$ cat config.mk
export PLATFORM = ihp-sg13g2
export DESIGN_NAME = key_debounce_array_flat
export DESIGN_NICKNAME = d
export VERILOG_FILES = /design/src/rtl/key_debounce_array_pkg.sv /design/src/rtl/key_debounce_array_if.sv /design/src/rtl/key_debounce_ch.sv /design/src/rtl/key_debounce_array.sv /design/src/flat_wrapper.sv
export SDC_FILE = /design/constraint.sdc
export NUM_CORES = 1
export LEC_CHECK = 0
export ABC_CLOCK_PERIOD_IN_PS = 1900
export BUFFER_PORTS_ARGS = -buffer_cell sg13g2_buf_4
export CAP_MARGIN = 5
export CORE_MARGIN = 24
export CORE_UTILIZATION = 63
export CTS_BUF_LIST = sg13g2_buf_2 sg13g2_buf_4 sg13g2_buf_8
export DETAILED_ROUTE_END_ITERATION = 7
export GPL_ROUTABILITY_DRIVEN = 0
export HOLD_SLACK_MARGIN = 0.15
export MAX_ROUTING_LAYER = Metal4
export PLACE_DENSITY = 0.83
export SYNTH_ARGS = -nofsm -noshare
export SYNTH_HDL_FRONTEND = slang
export SYNTH_HIERARCHICAL = 1
export SYNTH_SLANG_ARGS = --single-unit
$ cat constraint.sdc
create_clock -name i_clk -period 1.9 [get_ports i_clk]
set_input_delay 0.095 -clock i_clk [delete_from_list [all_inputs] [get_ports i_clk]]
set_output_delay 0.095 -clock i_clk [all_outputs]
set_load 0.05 [all_outputs]
$ cat src/rtl/key_debounce_array_pkg.sv
// Shared types and constants for the key debounce array.
package key_debounce_array_pkg;

  // Per-channel debounce FSM states.
  typedef enum logic [1:0] {
    KD_IDLE    = 2'd0,
    KD_DEB_P   = 2'd1,
    KD_PRESSED = 2'd2,
    KD_DEB_R   = 2'd3
  } kd_state_e;

  // Timing constants for a 50 MHz clock: 20 ms debounce, 1 s long press, 200 ms repeat.
  localparam int KD_DEB_CYCLES_50M    = 1_000_000;
  localparam int KD_LONG_CYCLES_50M   = 50_000_000;
  localparam int KD_REPEAT_CYCLES_50M = 10_000_000;

  // Timer width able to hold the largest of the three cycle counts.
  function automatic int kd_cnt_w(input int deb, input int lng, input int rep);
    int m;
    m = deb;
    if (lng > m) m = lng;
    if (rep > m) m = rep;
    return $clog2(m + 1);
  endfunction

endpackage

$ cat src/rtl/key_debounce_array_if.sv
// Key pins, counter clear and all per-key event/level outputs.
interface key_debounce_array_if #(
  parameter int N_KEYS = 4,
  parameter int CNT_W  = 4
);
  logic [N_KEYS-1:0]       i_key;
  logic                    i_clr_cnt;
  logic [N_KEYS-1:0]       o_level;
  logic [N_KEYS-1:0]       o_press;
  logic [N_KEYS-1:0]       o_release;
  logic [N_KEYS-1:0]       o_long;
  logic [N_KEYS-1:0]       o_repeat;
  logic                    o_any;
  logic [N_KEYS*CNT_W-1:0] o_press_cnt;

  modport slave (
    input  i_key, i_clr_cnt,
    output o_level, o_press, o_release, o_long, o_repeat, o_any, o_press_cnt
  );

  modport master (
    output i_key, i_clr_cnt,
    input  o_level, o_press, o_release, o_long, o_repeat, o_any, o_press_cnt
  );
endinterface

$ cat src/rtl/key_debounce_ch.sv
// One key channel: 2-flop synchroniser, debounce FSM, long-press/auto-repeat
// timers and a wrapping press counter. All outputs are registered.
module key_debounce_ch
  import key_debounce_array_pkg::*;
#(
  parameter int ACTIVE_LOW    = 1,
  parameter int DEB_CYCLES    = 20000,
  parameter int LONG_CYCLES   = 1000000,
  parameter int REPEAT_CYCLES = 200000,
  parameter int CNT_W         = 4
) (
  input  logic             i_clk,
  input  logic             i_rst_n,
  input  logic             i_key,
  input  logic             i_clr_cnt,
  output logic             o_level,
  output logic             o_press,
  output logic             o_release,
  output logic             o_long,
  output logic             o_repeat,
  output logic [CNT_W-1:0] o_press_cnt
);

  localparam int            TW       = kd_cnt_w(DEB_CYCLES, LONG_CYCLES, REPEAT_CYCLES);
  localparam logic          REL_LVL  = (ACTIVE_LOW != 0);
  localparam logic          REP_EN   = (REPEAT_CYCLES != 0);
  localparam logic [TW-1:0] DEB_LAST = TW'(DEB_CYCLES - 1);
  localparam logic [TW-1:0] LONG_LAST = TW'(LONG_CYCLES - 1);
  localparam logic [TW-1:0] REP_LAST = REP_EN ? TW'(REPEAT_CYCLES - 1) : '0;
  localparam logic [TW-1:0] HOLD_MAX = '1;

  logic [1:0]       sync_q, sync_d;
  kd_state_e        state_q, state_d;
  logic [TW-1:0]    cnt_q, cnt_d;
  logic [TW-1:0]    hold_q, hold_d;
  logic [TW-1:0]    rep_q, rep_d;
  logic             long_done_q, long_done_d;
  logic             level_q, level_d;
  logic             press_q, press_d;
  logic             release_q, release_d;
  logic             long_q, long_d;
  logic             repeat_q, repeat_d;
  logic [CNT_W-1:0] pcnt_q, pcnt_d;
  logic             p;

  // Normalised pressed level from the synchroniser output.
  assign p = sync_q[1] ^ REL_LVL;

  // State register; synchroniser resets to the released pin level so a key
  // held through reset is seen as a fresh press.
  always_ff @(posedge i_clk or negedge i_rst_n) begin
    if (!i_rst_n) begin
      sync_q      <= {2{REL_LVL}};
      state_q     <= KD_IDLE;
      cnt_q       <= '0;
      hold_q      <= '0;
      rep_q       <= '0;
      long_done_q <= 1'b0;
      level_q     <= 1'b0;
      press_q     <= 1'b0;
      release_q   <= 1'b0;
      long_q      <= 1'b0;
      repeat_q    <= 1'b0;
      pcnt_q      <= '0;
    end else begin
      sync_q      <= sync_d;
      state_q     <= state_d;
      cnt_q       <= cnt_d;
      hold_q      <= hold_d;
      rep_q       <= rep_d;
      long_done_q <= long_done_d;
      level_q     <= level_d;
      press_q     <= press_d;
      release_q   <= release_d;
      long_q      <= long_d;
      repeat_q    <= repeat_d;
      pcnt_q      <= pcnt_d;
    end
  end

  // Next-state, timers and event pulses.
  always_comb begin
    sync_d      = {sync_q[0], i_key};
    state_d     = state_q;
    cnt_d       = cnt_q;
    hold_d      = hold_q;
    rep_d       = rep_q;
    long_done_d = long_done_q;
    level_d     = level_q;
    press_d     = 1'b0;
    release_d   = 1'b0;
    long_d      = 1'b0;
    repeat_d    = 1'b0;
    // Counter acts on the cycle o_press is visible, so a coincident clear yields 1.
    pcnt_d      = i_clr_cnt ? CNT_W'(press_q) : pcnt_q + CNT_W'(press_q);

    case (state_q)
      KD_IDLE: begin
        if (p) begin
          state_d = KD_DEB_P;
          cnt_d   = '0;
        end
      end
      KD_DEB_P: begin
        if (!p) begin
          state_d = KD_IDLE;
        end else if (cnt_q == DEB_LAST) begin
          state_d = KD_PRESSED;
          press_d = 1'b1;
          level_d = 1'b1;
          hold_d  = '0;
        end else begin
          cnt_d = cnt_q + 1'b1;
        end
      end
      KD_PRESSED: begin
        if (!p) begin
          // Timers freeze while a release is being qualified.
          state_d = KD_DEB_R;
          cnt_d   = '0;
        end else begin
          if (hold_q != HOLD_MAX) hold_d = hold_q + 1'b1;
          if (!long_done_q && hold_q == LONG_LAST) begin
            long_d      = 1'b1;
            long_done_d = 1'b1;
            rep_d       = '0;
          end else if (long_done_q && REP_EN) begin
            if (rep_q == REP_LAST) begin
              repeat_d = 1'b1;
              rep_d    = '0;
            end else begin
              rep_d = rep_q + 1'b1;
            end
          end
        end
      end
      KD_DEB_R: begin
        if (p) begin
          state_d = KD_PRESSED;
        end else if (cnt_q == DEB_LAST) begin
          state_d     = KD_IDLE;
          release_d   = 1'b1;
          level_d     = 1'b0;
          long_done_d = 1'b0;
        end else begin
          cnt_d = cnt_q + 1'b1;
        end
      end
      default: state_d = KD_IDLE;
    endcase
  end

  assign o_level     = level_q;
  assign o_press     = press_q;
  assign o_release   = release_q;
  assign o_long      = long_q;
  assign o_repeat    = repeat_q;
  assign o_press_cnt = pcnt_q;

endmodule

$ cat src/rtl/key_debounce_array.sv
// N-channel push-button front end: one key_debounce_ch per key, plus packing
// of the per-channel counters and the any-key-pressed OR.
module key_debounce_array
  import key_debounce_array_pkg::*;
#(
  parameter int N_KEYS        = 4,
  parameter int ACTIVE_LOW    = 1,
  parameter int DEB_CYCLES    = 20000,
  parameter int LONG_CYCLES   = 1000000,
  parameter int REPEAT_CYCLES = 200000,
  parameter int CNT_W         = 4
) (
  input logic                  i_clk,
  input logic                  i_rst_n,
  key_debounce_array_if.slave  bus
);

  logic [N_KEYS-1:0]            level_w, press_w, release_w, long_w, repeat_w;
  logic [N_KEYS-1:0][CNT_W-1:0] cnt_w;

  for (genvar g = 0; g < N_KEYS; g++) begin : g_ch
    key_debounce_ch #(
      .ACTIVE_LOW    (ACTIVE_LOW),
      .DEB_CYCLES    (DEB_CYCLES),
      .LONG_CYCLES   (LONG_CYCLES),
      .REPEAT_CYCLES (REPEAT_CYCLES),
      .CNT_W         (CNT_W)
    ) u_ch (
      .i_clk       (i_clk),
      .i_rst_n     (i_rst_n),
      .i_key       (bus.i_key[g]),
      .i_clr_cnt   (bus.i_clr_cnt),
      .o_level     (level_w[g]),
      .o_press     (press_w[g]),
      .o_release   (release_w[g]),
      .o_long      (long_w[g]),
      .o_repeat    (repeat_w[g]),
      .o_press_cnt (cnt_w[g])
    );
  end

  // Packed array layout puts channel k at [k*CNT_W +: CNT_W].
  assign bus.o_level     = level_w;
  assign bus.o_press     = press_w;
  assign bus.o_release   = release_w;
  assign bus.o_long      = long_w;
  assign bus.o_repeat    = repeat_w;
  assign bus.o_any       = |level_w;
  assign bus.o_press_cnt = cnt_w;

endmodule

$ cat src/flat_wrapper.sv
// flat-port wrapper written by rule: the top's interface ports become plain ports
module key_debounce_array_flat import key_debounce_array_pkg::*;
#(
  parameter int N_KEYS        = 4,
  parameter int ACTIVE_LOW    = 1,
  parameter int DEB_CYCLES    = 20000,
  parameter int LONG_CYCLES   = 1000000,
  parameter int REPEAT_CYCLES = 200000,
  parameter int CNT_W         = 4
)
  (i_clk, i_rst_n, bus_i_key, bus_i_clr_cnt, bus_o_level, bus_o_press, bus_o_release, bus_o_long, bus_o_repeat, bus_o_any, bus_o_press_cnt);
  key_debounce_array_if #(.N_KEYS(N_KEYS), .CNT_W(CNT_W)) bus_i ();
  input logic i_clk;
  input logic i_rst_n;
  input wire logic [$bits(bus_i.i_key)-1:0] bus_i_key;
  input wire logic [$bits(bus_i.i_clr_cnt)-1:0] bus_i_clr_cnt;
  output wire logic [$bits(bus_i.o_level)-1:0] bus_o_level;
  output wire logic [$bits(bus_i.o_press)-1:0] bus_o_press;
  output wire logic [$bits(bus_i.o_release)-1:0] bus_o_release;
  output wire logic [$bits(bus_i.o_long)-1:0] bus_o_long;
  output wire logic [$bits(bus_i.o_repeat)-1:0] bus_o_repeat;
  output wire logic [$bits(bus_i.o_any)-1:0] bus_o_any;
  output wire logic [$bits(bus_i.o_press_cnt)-1:0] bus_o_press_cnt;
  assign bus_i.i_key = bus_i_key;
  assign bus_i.i_clr_cnt = bus_i_clr_cnt;
  assign bus_o_level = bus_i.o_level;
  assign bus_o_press = bus_i.o_press;
  assign bus_o_release = bus_i.o_release;
  assign bus_o_long = bus_i.o_long;
  assign bus_o_repeat = bus_i.o_repeat;
  assign bus_o_any = bus_i.o_any;
  assign bus_o_press_cnt = bus_i.o_press_cnt;
  key_debounce_array #(.N_KEYS(N_KEYS), .ACTIVE_LOW(ACTIVE_LOW), .DEB_CYCLES(DEB_CYCLES), .LONG_CYCLES(LONG_CYCLES), .REPEAT_CYCLES(REPEAT_CYCLES), .CNT_W(CNT_W)) u_core (.i_clk(i_clk), .i_rst_n(i_rst_n), .bus(bus_i));
endmodule
==> After elaboration in Yosys (flattened, before gate mapping) <==
Cells that the tools add are included.
{ "totals": {"input_bits": 7, "out_inout_bits": 37, "register_bits": 296, "wordCells": 365} }
{ "op_classes": {"n_eq_ne": 72, "muxes": 172, "n_reduce_logical": 53, "add_sub_neg": 16, "bitwise": 4} }
{ "ops": {"columns": ["operator", "n"], "rows": [
  ["$mux W20", 48],
  ["$pmux W20 S4", 4],
  ["$add A20 B1 Y20 const B", 12],
  ["$pmux W20 S2", 4],
  ["$eq A20 B15 Y1 const B", 4],
  ["$eq A20 B18 Y1 const B", 4],
  ["$eq A20 B20 Y1 const B", 4],
  ["$ne A20 B20 Y1 const B", 4],
  ["$mux W1", 76],
  ["$ne A2 B2 Y1 const B", 36],
  ["$reduce_and A5 Y1", 12],
  ["$mux W2", 24],
  ["$pmux W2 S4", 4],
  ["$reduce_and A4 Y1", 8],
  ["$reduce_bool A2 Y1", 16],
  ["$ne A3 B3 Y1 const B", 8],
  ["$add A4 B1 Y4", 4],
  ["$eq A2 B2 Y1 const B", 8],
  ["$mux W4", 4],
  ["$pmux W1 S2", 8],
  ["$reduce_and A3 Y1", 4],
  ["$eq A2 B1 Y1 const B", 4],
  ["$logic_not A2 Y1", 4],
  ["$logic_and A1 B1 Y1", 4],
  ["other kinds (3)", 9]
]} }

==> Logic depth before layout (Yosys ltp) <==
Gate-level depths: netlist of run 1.
{ "logic_depth": {"depth_word": 6, "depth_mapped": 11} }

==> Modules after synthesis <==
The synthesis of run 1 kept the hierarchy.
{ "modules_own_cells": {"columns": ["module", "cells_per_inst", "instances", "area_each_um2"], "rows": [
  ["key_debounce_ch at u_core.g_ch[0].u_ch ...", 493, 2, 7714.3],
  ["key_debounce_ch at u_core.g_ch[2].u_ch", 497, 1, 7694.2],
  ["key_debounce_ch at u_core.g_ch[3].u_ch", 451, 1, 7332.0],
  ["key_debounce_array", 1, 1, 14.5]
]} }

==> Worst setup path after synthesis of run 1 <==
No wires, ideal clock.
{ "synth_timing": {"path_kind": "register -> register", "start": "register u_core.g_ch[3].u_ch.hold_q[1]", "end": "register u_core.g_ch[3].u_ch.rep_q[4]", "arrival_time_ns": 1.215, "path_buffers": 5, "setup_slack_ns": 0.560, "setup_time_ns": 0.125, "stages_incl_launch_ff": 12, "path_cell_list": "dfrbpq_1 buf_8 and4_1 buf_8 nand3_1 buf_4 or3_1 and2_1 buf_4 buf_8 o21ai_1 a21oi_1"} }
{ "synth_between": {"elab_chain_cells": 4, "elab_cells_between_ends": 5, "cone_classes": "eq/ne (1); mux (1); reduce/logical (3)"} }
{ "synth_rtl": {"columns": ["item", "line", "text"], "rows": [
  ["start, declared", "key_debounce_ch.sv:35", "logic [TW-1:0] hold_q, hold_d;"],
  ["start signal, assigned", "key_debounce_ch.sv:69", "hold_q <= hold_d;"],
  ["$eq A20 B20 Y1 *", "key_debounce_ch.sv:123", "if (!long_done_q && hold_q == LONG_LAST) begin"],
  ["$logic_and A1 B1 Y1 *", "key_debounce_ch.sv:123", null],
  ["$reduce_bool A2 Y1 (no source line)", null, null],
  ["$reduce_and A3 Y1 (no source line)", null, null],
  ["end signal, assigned", "key_debounce_ch.sv:70", "rep_q <= rep_d;"],
  ["end, declared", "key_debounce_ch.sv:36", "logic [TW-1:0] rep_q, rep_d;"]
]} }
Every way passes the cells marked *; elsewhere a longest branch is shown, timed or not.
A chain may end at the register's enable or synchronous reset.

==> Worst setup path in the final report of run 1 <==
{ "layout_timing": {"start": "register u_core.g_ch[1].u_ch.hold_q[0]", "end": "register u_core.g_ch[1].u_ch.hold_q[2]"} }
{ "layout_between": {"elab_chain_cells": 4, "elab_cells_between_ends": 7, "cone_classes": "add/sub (1); eq/ne (2); mux (3); reduce/logical (1)"} }
{ "layout_rtl": {"columns": ["item", "line", "text"], "rows": [
  ["start, declared", "key_debounce_ch.sv:35", null],
  ["start signal, assigned", "key_debounce_ch.sv:69", null],
  ["$add A20 B1 Y20", "key_debounce_ch.sv:122", "if (hold_q != HOLD_MAX) hold_d = hold_q + 1'b1;"],
  ["$mux W20", "key_debounce_ch.sv:122", null],
  ["$mux W20", "key_debounce_ch.sv:117", "if (!p) begin"],
  ["$pmux W20 S2", "key_debounce_ch.sv:97", "case (state_q)"]
]} }
Several ways; a longest one is shown, not always the timed one. The select of a mux whose other input is x is not followed.

==> PnR_summary.wiki, run 1 <==
{| class="wikitable"
! Metric !! Value
|-
| Cts repair resizes || 0
|-
| Maximum net fanout on the critical path || 8
|-
| Post-route antenna net violation count || 0
|-
| Setup TNS || 0 ns
|-
| Clock slew at reported path FFs || approximately 0.030 ns
|-
| Number of violations of the max-capacitance limit || 0
|-
| Count of inserted tapcells || 0
|-
| Number of buffers created by CTS || 46
|-
| Num rows || 57
|-
| Post-detailed-route via-to-cell ratio || approximately 6.9
|-
| Standard cell area after detailed placement || roughly 30000 um^2
|-
| Synthesized netlist cell count || around 1900
|-
| Slew at the pin with the worst max-slew slack || 0.492 ns
|-
| Mean post-synth cell area || about 16 um^2
|-
| Final Hold Vio Count || 0
|-
| Xor/xnor share of the synthesized area || under 10%
|-
| Total inserted antenna cells || 0
|-
| Most frequent cells in the layout || sg13g2_dfrbpq_1, sg13g2_nor2_1, sg13g2_o21ai_1
|-
| Detailed router's first-iteration violation count || 834
|-
| CP endpoint kind || flip-flop
|-
| Wire length per cell || 24.6 um
|-
| Pin count of the biggest net entering global routing || 9
|-
| Number of buffers added on ports || 43
|-
| Post-detailed-placement half-perimeter wirelength || between 30000 and 40000 um
|-
| Ratio of cells with drive above 1 in the final layout || 7.50%
|-
| Clock Skews || about 0.009 ns
|-
| Buffers from clock root to sink, at most || 3
|-
| Synth Net Count || between 1500 and 2000
|-
| Slew headroom || approximately four fifths
|-
| Total track usage || between 10% and 20%
|-
| Crit path launch type || flip-flop
|-
| Final design area excluding fillers || 31900 um^2
|-
| Sequential share of the synthesized area || 47.6%
|-
| RSZ-0062 raised after global routing || no
|-
| Final Cycle Share || about nine tenths
|-
| Static leakage || roughly 1100 nW
|-
| Signed area change from the synthesized netlist to the final layout || 4.62%
|-
| Multiplexer share of the synthesized area || about 1.9%
|-
| Starting utilization of the core area || between 60% and 70%
|-
| Die outline area || around 72000 um^2
|-
| Required time of the worst setup path || 2.06 ns
|-
| # H-tree levels || 3
|-
| Peak supply drop || about 0.0053 V
|-
| Number of unique standard cell types used by synthesis || 35
|-
| Post-synthesis instance area || about 30000 um^2
|-
| Insertion delay of the later-clocked pin in the worst-skew pair || around 0.28 ns
|-
| Clock tree from TritonCTS || built
|-
| Root Driver || sg13g2_buf_8
|-
| Count of final setup violators || 0
|-
| Flops & latches, synth || ~300
|-
| Final critical path time including I/O delays and setup || between 1.5 and 2 ns
|-
| Number of max-fanout violations in the final report || 0
|-
| Post-layout net count || just over 2000
|-
| Total overflow reported by the global router || 0
|-
| Vias || between 10000 and 15000
|-
| DRT Wirelength || 49900 um
|-
| Yosys warns || 8
|-
| Most frequent standard cell in the layout excluding fill and tap cells || sg13g2_dfrbpq_1
|-
| Floorplan die height || 268 um
|-
| Total setup buffers inserted after CTS || 0
|-
| Vias in the first global route || about 14000
|-
| Fraction of the mapped netlist area in simple logic gates || 28.8%
|-
| Chip width || 268 um
|-
| Power density relative to cell area || ~380 nW/um^2
|-
| Router iterations before antenna repair || 5
|-
| Number of I/O pins || 44
|-
| Dominant combinational cell family by area after synthesis || simple AND/OR/NAND/NOR gates
|-
| Arrival time of data at the critical path endpoint || 1.88 ns
|-
| Max Freq || between 500 and 600 MHz
|-
| Hold buffer count at cts || 5
|-
| Share of the synthesized area in compound gates (AO/OA/AOI/OAI) || between 10% and 20%
|-
| Pwr Total || ~12 mW
|-
| Clock sink total || 296
|-
| Crit Path Class || reg2reg
|-
| Global-route wire length before repair || roughly 82000 um
|-
| Dominant register cell in the synthesized netlist || sg13g2_dfrbpq_1
|-
| Area of the core || 47400 um^2
|-
| Remaining DRCs || 0
|-
| Final Max Tran Viols || 0
|-
| Final core utilization || between 60% and 70%
|-
| Status || finished clean
|-
| Initial antenna violation count || 0
|-
| Type of the most critical hold path || reg2reg
|}
==> report_power, final <==
| group | internal [mW] | total, mW | switching [mW] |
|---|---|---|---|
| logic | 0.0913 | 0.246 | 0.155 |
| clock network | 1.90 | 3.40 | 1.50 |
| registers | 8.52 | 8.58 | 0.0549 |
| total | 10.5 | 12.2 | 1.71 |
==> cell type report <==
cell class	count	area [um^2]
fillers	2212	15500
flip-flops and latches	296	14500
multi-input cells	1369	13800
repair buffers	188	1760
clock buffers	49	1160
inverters	125	680
==> Yosys cell counts (17+ instances only) <==
cell,instances,area (um^2)
sg13g2_dfrbpq_1,296,14500
sg13g2_nor2_1,200,1450
sg13g2_o21ai_1,143,1300
sg13g2_a21oi_1,138,1250
sg13g2_nand2_1,132,958
sg13g2_inv_1,125,680
sg13g2_nand3_1,109,989
sg13g2_nand4_1,103,1120
sg13g2_buf_1,67,486
sg13g2_a22oi_1,48,521
sg13g2_or3_1,48,610
sg13g2_nor3_1,44,399
sg13g2_buf_2,42,381
sg13g2_nor4_1,42,457
sg13g2_nor2b_1,38,345
sg13g2_and2_1,36,327
sg13g2_nand2b_1,35,318
sg13g2_xor2_1,33,479
sg13g2_mux2_1,32,581
sg13g2_xnor2_1,31,450
sg13g2_and4_1,28,406
sg13g2_nand3b_1,26,330
sg13g2_buf_4,23,334
sg13g2_nor4_2,17,370
==> layer usage <==
| metal | vias to the layer above | GRT usage [%] | routed length [um] |
|---|---|---|---|
| Metal1 | 7184 | - | - |
| Metal3 | 454 | 13.2 | 21000 |
| Metal4 | 0 | 0.125 | 2000 |
| Metal2 | 6444 | 23.3 | 26900 |
| Metal5 | - | - | 0 |
==> sequential cells by signal (all words and copies together) (netlist names) <==
name                          count
u_core/g_ch.u_ch/cnt_q           80
u_core/g_ch.u_ch/hold_q          80
u_core/g_ch.u_ch/sync_q           8
u_core/g_ch.u_ch/o_long           4
u_core/g_ch.u_ch/state_q          8
u_core/g_ch.u_ch/o_repeat         4
u_core/g_ch.u_ch/o_press          4
u_core/g_ch.u_ch/o_press_cnt     16
u_core/g_ch.u_ch/long_done_q      4
u_core/g_ch.u_ch/o_level          4
u_core/g_ch.u_ch/o_release        4
u_core/g_ch.u_ch/rep_q           80
==> critical path: stages, from the launching register on <==
cell and delay [ns]:
sg13g2_dfrbpq_1 0.27, sg13g2_nand4_1 0.36, sg13g2_nor4_2 0.28, sg13g2_a21oi_1 0.30, sg13g2_buf_1 0.20, sg13g2_a22oi_1 0.11
sg13g2_o21ai_1 0.07
==> path summary, 6_finish.rpt <==
| path | start | endpoint | slack (ns) | cells past startpoint |
|---|---|---|---|---|
| setup / recovery | u_core/g_ch[1].u_ch/hold_q[0] | u_core/g_ch[1].u_ch/hold_q[2] | 0.17 | 6 |
| hold / removal | u_core/g_ch[0].u_ch/sync_q[0] | u_core/g_ch[0].u_ch/sync_q[1] | 0.19 | 0 |
| setup reg to reg | u_core/g_ch[1].u_ch/hold_q[0] | u_core/g_ch[1].u_ch/hold_q[2] | 0.17 | 6 |
| hold reg to reg | u_core/g_ch[0].u_ch/sync_q[0] | u_core/g_ch[0].u_ch/sync_q[1] | 0.19 | 0 |
| max in group asynchronous | i_rst_n | u_core/g_ch[3].u_ch/rep_q[17] | 1.15 | 5 |
| min in group asynchronous | i_rst_n | u_core/g_ch[1].u_ch/state_q[0] | 0.23 | 2 |
==> per-stage QoR <==
| stage | std cells | setup WS [ns] | hold WS, ns |
|---|---|---|---|
| floorplan | 1935 | 0.560 | 0.146 |
| global placement | 1973 | 0.351 | 0.184 |
| detailed placement | 1973 | 0.266 | 0.184 |
| CTS | 2027 | 0.190 | 0.196 |
| global route | 2027 | 0.0539 | 0.198 |
| finish | 2027 | 0.174 | 0.194 |
==> kinds of logic after synthesis <==
kind of cell / after synthesis
and+or+nand+nor: 913
DFF: 296
buffers and inverters: 270
muxes: 32
AOI/OAI and AO/OA: 360
xor gates and xnor gates: 64
No activity file was read; power rests on OpenSTA's default activity.
==> inputs of run 2 (changes only) <==
--- a/config.mk
+++ b/config.mk
@@ -9,13 +9,13 @@
 export BUFFER_PORTS_ARGS = -buffer_cell sg13g2_buf_4
 export CAP_MARGIN = 5
 export CORE_MARGIN = 24
-export CORE_UTILIZATION = 63
+export CORE_UTILIZATION = 55
 export CTS_BUF_LIST = sg13g2_buf_2 sg13g2_buf_4 sg13g2_buf_8
 export DETAILED_ROUTE_END_ITERATION = 7
 export GPL_ROUTABILITY_DRIVEN = 0
 export HOLD_SLACK_MARGIN = 0.15
 export MAX_ROUTING_LAYER = Metal4
-export PLACE_DENSITY = 0.83
+export PLACE_DENSITY = 0.74
 export SYNTH_ARGS = -nofsm -noshare
 export SYNTH_HDL_FRONTEND = slang
 export SYNTH_HIERARCHICAL = 1
==> PnR_summary.wiki, run 2 (synthesized netlist as in run 1, its figures left out) <==
{| class="wikitable"
! Metric !! Value
|-
| Status || finished clean
|-
| Crit Path Class || reg2reg
|-
| Remaining DRCs || 0
|-
| Type of the most critical hold path || reg2reg
|-
| Total overflow reported by the global router || 0
|-
| Starting utilization of the core area || a little under three fifths
|-
| R2r worst-path depth || 7
|-
| Vias || ~14000
|-
| Setup TNS || 0 ns
|-
| Number of buffers added on ports || between 40 and 50
|-
| Clock tree from TritonCTS || built
|-
| Wire length on Metal3 || between 20000 and 25000 um
|-
| Detailed router's first-iteration violation count || approximately 800
|-
| Total setup buffers inserted after CTS || 0
|-
| Capturing point of the worst reg2reg path || u_core/g_ch[3].u_ch/hold_q[13]
|-
| Root Driver || sg13g2_buf_8
|-
| Post-detailed-route via-to-cell ratio || 6.76
|-
| Number of buffers created by CTS || between 40 and 50
|-
| Total track usage || 10.8%
|-
| Most frequent standard cell in the layout excluding fill and tap cells || sg13g2_dfrbpq_1
|-
| Ratio of cells with drive above 1 in the final layout || 7.45%
|-
| Number of violations of the max-capacitance limit || 0
|-
| Vias in the first global route || 13642
|-
| Slew at the pin with the worst max-slew slack || 0.447 ns
|-
| CP endpoint kind || flip-flop
|-
| Global-route wire length before repair || a little over 80000 um
|-
| Metal4 WL post-DR || about 1300 um
|-
| Arrival time of data at the critical path endpoint || about 1.8 ns
|-
| Num rows || between 60 and 70
|-
| Registers with the most flip-flops || u_core/g_ch.u_ch/cnt_q: 80 flops, u_core/g_ch.u_ch/hold_q: 80 flops, u_core/g_ch.u_ch/rep_q: 80 flops
|-
| Clock sink total || ~300
|-
| Terminating pin of the worst hold path || u_core/g_ch[0].u_ch/sync_q[1]
|-
| Router iterations before antenna repair || 4
|-
| Post-layout net count || approximately 2000
|-
| Area of the core || between 50000 and 60000 um^2
|-
| Pin count of the biggest net entering global routing || 9
|-
| Number of I/O pins || 44
|-
| Post-detailed-placement half-perimeter wirelength || ~36000 um
|-
| Hold buffer count at cts || 6
|-
| Peak supply drop || around 0.0085 V
|-
| Total inserted antenna cells || 0
|-
| Insertion delay of the later-clocked pin in the worst-skew pair || 0.29 ns
|-
| Slew headroom || 82.2%
|-
| Max Freq || 617 MHz
|-
| RSZ-0062 raised after global routing || no
|-
| Buffers from clock root to sink, at most || 3
|-
| Final Hold Vio Count || 0
|-
| Final Max Tran Viols || 0
|-
| Worst reg2reg path startpoint || u_core/g_ch[3].u_ch/hold_q[0]
|-
| Placed instance count || 1973
|-
| Count of inserted tapcells || 0
|-
| Count of final setup violators || 0
|-
| Cts repair resizes || 0
|-
| Number of standard cells in the layout, taps in and fillers out || about 2000
|-
| Clock Skews || between 0.01 and 0.015 ns
|-
| Signed area change from the synthesized netlist to the final layout || 4.76%
|-
| Power density relative to cell area || approximately 380 nW/um^2
|-
| Final critical path time including I/O delays and setup || about 1.6 ns
|-
| Worst hold stages || 0
|-
| Initial antenna violation count || 0
|-
| # H-tree levels || 3
|-
| Post-route antenna net violation count || 0
|-
| Wire length per cell || between 20 and 25 um
|-
| Routed Metal2 length || around 26000 um
|-
| Final Cycle Share || a little under nine tenths
|-
| Static leakage || between 1500 and 2000 nW
|-
| Most frequent cells in the layout || sg13g2_dfrbpq_1, sg13g2_nor2_1, sg13g2_o21ai_1
|-
| Startpoint of the most critical hold path || u_core/g_ch[0].u_ch/sync_q[0]
|-
| Floorplan die height || ~280 um
|-
| DRT Wirelength || roughly 49000 um
|-
| Die outline area || around 80000 um^2
|-
| Required time of the worst setup path || ~2.1 ns
|-
| Crit path launch type || flip-flop
|-
| Number of max-fanout violations in the final report || 0
|-
| Reg2Reg Setup Slack || between 0.2 and 0.3 ns
|-
| Maximum net fanout on the critical path || 8
|-
| Chip width || around 280 um
|-
| Clock slew at reported path FFs || roughly 0.03 ns
|}
[run 2: worst max path at each step]
| stage | start | endpoint | depth (start not counted) |
|---|---|---|---|
| 3_3_place_gp | u_core/g_ch[3].u_ch/hold_q[0] | u_core/g_ch[3].u_ch/hold_q[2] | 7 |
| 5_1_grt | u_core/g_ch[3].u_ch/hold_q[0] | u_core/g_ch[3].u_ch/hold_q[1] | 7 |
| 6_report | u_core/g_ch[3].u_ch/hold_q[0] | u_core/g_ch[3].u_ch/hold_q[13] | 7 |
| 3_5_place_dp | u_core/g_ch[3].u_ch/hold_q[0] | u_core/g_ch[3].u_ch/hold_q[4] | 7 |
| 2_1_floorplan | u_core/g_ch[3].u_ch/hold_q[1] | u_core/g_ch[3].u_ch/rep_q[4] | 11 |
| 4_1_cts | u_core/g_ch[3].u_ch/hold_q[0] | u_core/g_ch[3].u_ch/hold_q[13] | 7 |
[run 2: worst max-delay path: stages, from the launching register on]
cell             delay [ns]
sg13g2_dfrbpq_1        0.26
sg13g2_nand4_1         0.27
sg13g2_nor3_2          0.19
sg13g2_a21oi_2         0.15
sg13g2_a21oi_1         0.25
sg13g2_buf_1           0.23
sg13g2_o21ai_1         0.11
sg13g2_nand2_1         0.05
[run 2: per-layer routing]
metal | vias up | part of all wire (%) | global-route usage (%)
Metal1 | 7180 | - | -
Metal4 | 0 | 2.7 | 0.196
Metal5 | - | 0 | -
Metal2 | 6269 | 54 | 19.8
Metal3 | 252 | 43 | 12.2
[run 2: cell type report]
type	count	area [um^2]
fillers	2827	22300
flip-flops and latches	296	14500
multi-input cells	1369	13800
repair buffers	189	1800
clock buffers	49	1160
inverters	125	680
[run 2: per-stage QoR]
step	setup WS, ns	power (mW)	hold WS (ns)	cell area, um^2	util, %
3_5_place_dp	0.321	8.90	0.186	30700	56.6
3_3_place_gp	0.385	8.89	0.186	30700	56.6
6_report	0.280	12.2	0.191	31900	58.9
2_1_floorplan	0.560	8.75	0.146	30500	-
4_1_cts	0.304	12.3	0.195	31900	58.9
5_1_grt	0.106	12.6	0.198	31900	58.9
[run 2: power breakdown]
group / total [mW] / internal (mW) / switching, mW
Combinational: 0.247 / 0.0949 / 0.151
Sequential: 8.58 / 8.52 / 0.0550
Clock: 3.42 / 1.90 / 1.52
Total: 12.2 / 10.5 / 1.73
==> inputs of run 3 (changes only) <==
--- a/config.mk
+++ b/config.mk
@@ -9,13 +9,12 @@
 export BUFFER_PORTS_ARGS = -buffer_cell sg13g2_buf_4
 export CAP_MARGIN = 5
 export CORE_MARGIN = 24
-export CORE_UTILIZATION = 55
+export CORE_UTILIZATION = 34
 export CTS_BUF_LIST = sg13g2_buf_2 sg13g2_buf_4 sg13g2_buf_8
 export DETAILED_ROUTE_END_ITERATION = 7
 export GPL_ROUTABILITY_DRIVEN = 0
 export HOLD_SLACK_MARGIN = 0.15
 export MAX_ROUTING_LAYER = Metal4
-export PLACE_DENSITY = 0.74
 export SYNTH_ARGS = -nofsm -noshare
 export SYNTH_HDL_FRONTEND = slang
 export SYNTH_HIERARCHICAL = 1
==> PnR_summary.wiki, run 3 (synthesized netlist as in run 1, its figures left out) <==
{| class="wikitable"
! Metric !! Value
|-
| RSZ-0062 raised after global routing || no
|-
| Clock slew at reported path FFs || approximately 0.030 ns
|-
| Area of the core || about 88000 um^2
|-
| Die outline area || ~120000 um^2
|-
| # H-tree levels || 3
|-
| Ratio of cells with drive above 1 in the final layout || under 10%
|-
| Arrival time of data at the critical path endpoint || approximately 1.9 ns
|-
| Vias in the first global route || 13661
|-
| Wire length per cell || between 20 and 25 um
|-
| Global-route wire length before repair || 83400 um
|-
| Vias || approximately 14000
|-
| Pin count of the biggest net entering global routing || 9
|-
| Post-route antenna net violation count || 0
|-
| Post-detailed-route via-to-cell ratio || between 6 and 7
|-
| Clock tree from TritonCTS || built
|-
| Floorplan die height || 347 um
|-
| DRT Wirelength || between 50000 and 60000 um
|-
| Slew headroom || between 80% and 90%
|-
| Clock sink total || between 200 and 300
|-
| Final critical path time including I/O delays and setup || 1.70 ns
|-
| Post-layout net count || between 2000 and 2500
|-
| Filler instances || around 5500
|-
| Total overflow reported by the global router || 0
|-
| CP endpoint kind || flip-flop
|-
| Capturing point of the worst reg2reg path || u_core/g_ch[3].u_ch/hold_q[6]
|-
| Clock Skews || 0.0158 ns
|-
| Registers with the most flip-flops || u_core/g_ch.u_ch/cnt_q: 80 flops, u_core/g_ch.u_ch/hold_q: 80 flops, u_core/g_ch.u_ch/rep_q: 80 flops
|-
| Worst hold stages || 0
|-
| Final Max Tran Viols || 0
|-
| Count of inserted tapcells || 0
|-
| Number of I/O pins || 44
|-
| Reg2Reg Setup Slack || roughly 0.20 ns
|-
| Placed instance count || approximately 2000
|-
| Total track usage || between 7 and 8%
|-
| Insertion delay of the later-clocked pin in the worst-skew pair || slightly below 0.3 ns
|-
| Signed area change from the synthesized netlist to the final layout || 4.62%
|-
| Pwr Total || 12.3 mW
|-
| Detailed router's first-iteration violation count || roughly 860
|-
| Remaining DRCs || 0
|-
| Number of max-fanout violations in the final report || 0
|-
| Max Freq || between 500 and 600 MHz
|-
| Final core utilization || 36.2%
|-
| Total setup buffers inserted after CTS || 0
|-
| Most frequent standard cell in the layout excluding fill and tap cells || sg13g2_dfrbpq_1
|-
| Crit path launch type || flip-flop
|-
| Final Cycle Share || 89.6%
|-
| Buffers from clock root to sink, at most || 3
|-
| Number of buffers added on ports || between 40 and 50
|-
| Status || finished clean
|-
| Final Hold Vio Count || 0
|-
| Maximum net fanout on the critical path || 8
|-
| Initial antenna violation count || 0
|-
| Worst reg2reg path startpoint || u_core/g_ch[3].u_ch/hold_q[0]
|-
| Power density relative to cell area || about 380 nW/um^2
|-
| Startpoint of the most critical hold path || u_core/g_ch[1].u_ch/sync_q[0]
|-
| Setup TNS || 0 ns
|-
| Number of violations of the max-capacitance limit || 0
|-
| Peak supply drop || about 0.013 V
|-
| Router iterations before antenna repair || 5
|-
| Number of buffers created by CTS || between 40 and 50
|-
| Crit Path Class || reg2reg
|-
| Terminating pin of the worst hold path || u_core/g_ch[1].u_ch/sync_q[1]
|-
| Static leakage || between 3000 and 4000 nW
|-
| R2r worst-path depth || 7
|-
| Number of standard cells in the layout, taps in and fillers out || just over 2000
|-
| Total inserted antenna cells || 0
|-
| Slew at the pin with the worst max-slew slack || about 0.47 ns
|-
| Type of the most critical hold path || reg2reg
|-
| Post-detailed-placement half-perimeter wirelength || ~37000 um
|-
| Required time of the worst setup path || about 2.1 ns
|-
| Num rows || slightly below 80
|-
| Count of final setup violators || 0
|-
| Starting utilization of the core area || around a third
|-
| Most frequent cells in the layout || sg13g2_dfrbpq_1, sg13g2_nor2_1, sg13g2_o21ai_1
|-
| Chip width || around 350 um
|-
| Root Driver || sg13g2_buf_8
|}
[run 3: changes by cell type in the layout (fill, tap and decap cells not counted), sizes merged]
cell,delta
buf,-5
[run 3: power by group]
| group | switching, mW | total, mW | internal (mW) |
|---|---|---|---|
| combinational | 0.151 | 0.246 | 0.0951 |
| sequential | 0.0564 | 8.58 | 8.52 |
| clock | 1.54 | 3.44 | 1.90 |
| total | 1.75 | 12.3 | 10.5 |
[run 3: worst max-delay path, stage by stage, from the launching register on]
cell and delay [ns]:
sg13g2_dfrbpq_1 0.26, sg13g2_nand4_1 0.31, sg13g2_nor3_2 0.21, sg13g2_a21oi_2 0.18
sg13g2_a21oi_1 0.24, sg13g2_buf_1 0.23, sg13g2_o21ai_1 0.11, sg13g2_o21ai_1 0.04
[run 3: how the worst max path moves through the flow]
stage                               endpoint                     startpoint  cells past startpoint  slack, ns
4_1_cts        u_core/g_ch[3].u_ch/hold_q[6]  u_core/g_ch[3].u_ch/hold_q[0]                      7       0.20
5_1_grt        u_core/g_ch[3].u_ch/hold_q[6]  u_core/g_ch[3].u_ch/hold_q[0]                      7       0.03
3_5_place_dp   u_core/g_ch[3].u_ch/hold_q[6]  u_core/g_ch[3].u_ch/hold_q[0]                      7       0.21
6_report       u_core/g_ch[3].u_ch/hold_q[6]  u_core/g_ch[3].u_ch/hold_q[0]                      7       0.20
3_3_place_gp   u_core/g_ch[3].u_ch/hold_q[6]  u_core/g_ch[3].u_ch/hold_q[0]                      7       0.25
2_1_floorplan   u_core/g_ch[3].u_ch/rep_q[4]  u_core/g_ch[3].u_ch/hold_q[1]                     11       0.56
[run 3: layout make-up]
class | count | area (um^2) | area share (%)
sequential | 296 | 14500 | 45.5
multi-input combinational | 1369 | 13800 | 43.2
clock buffer | 49 | 1160 | 3.63
timing repair buffer | 184 | 1760 | 5.52
inverter | 125 | 680 | 2.13
[run 3: layer usage]
layer,routed length (um),track usage (%)
Metal4,1270,0.0174
Metal2,26700,13.1
Metal5,0,-
Metal3,22600,8.68
[run 3: timing repair]
| action | CTS | global route |
|---|---|---|
| hold buffers | 6 | 0 |
| endpoints found under the hold margin | 11 | 0 |
| gates resized for setup | 0 | 0 |
[run 3: metrics by stage]
stage / worst slack [ns] / instance area (um^2) / hold slack [ns]
finish: 0.197 / 31900 / 0.193
global route: 0.0326 / 31900 / 0.196
CTS: 0.205 / 31900 / 0.195
detailed placement: 0.214 / 30600 / 0.186
global placement: 0.245 / 30600 / 0.185
floorplan: 0.560 / 30500 / 0.146
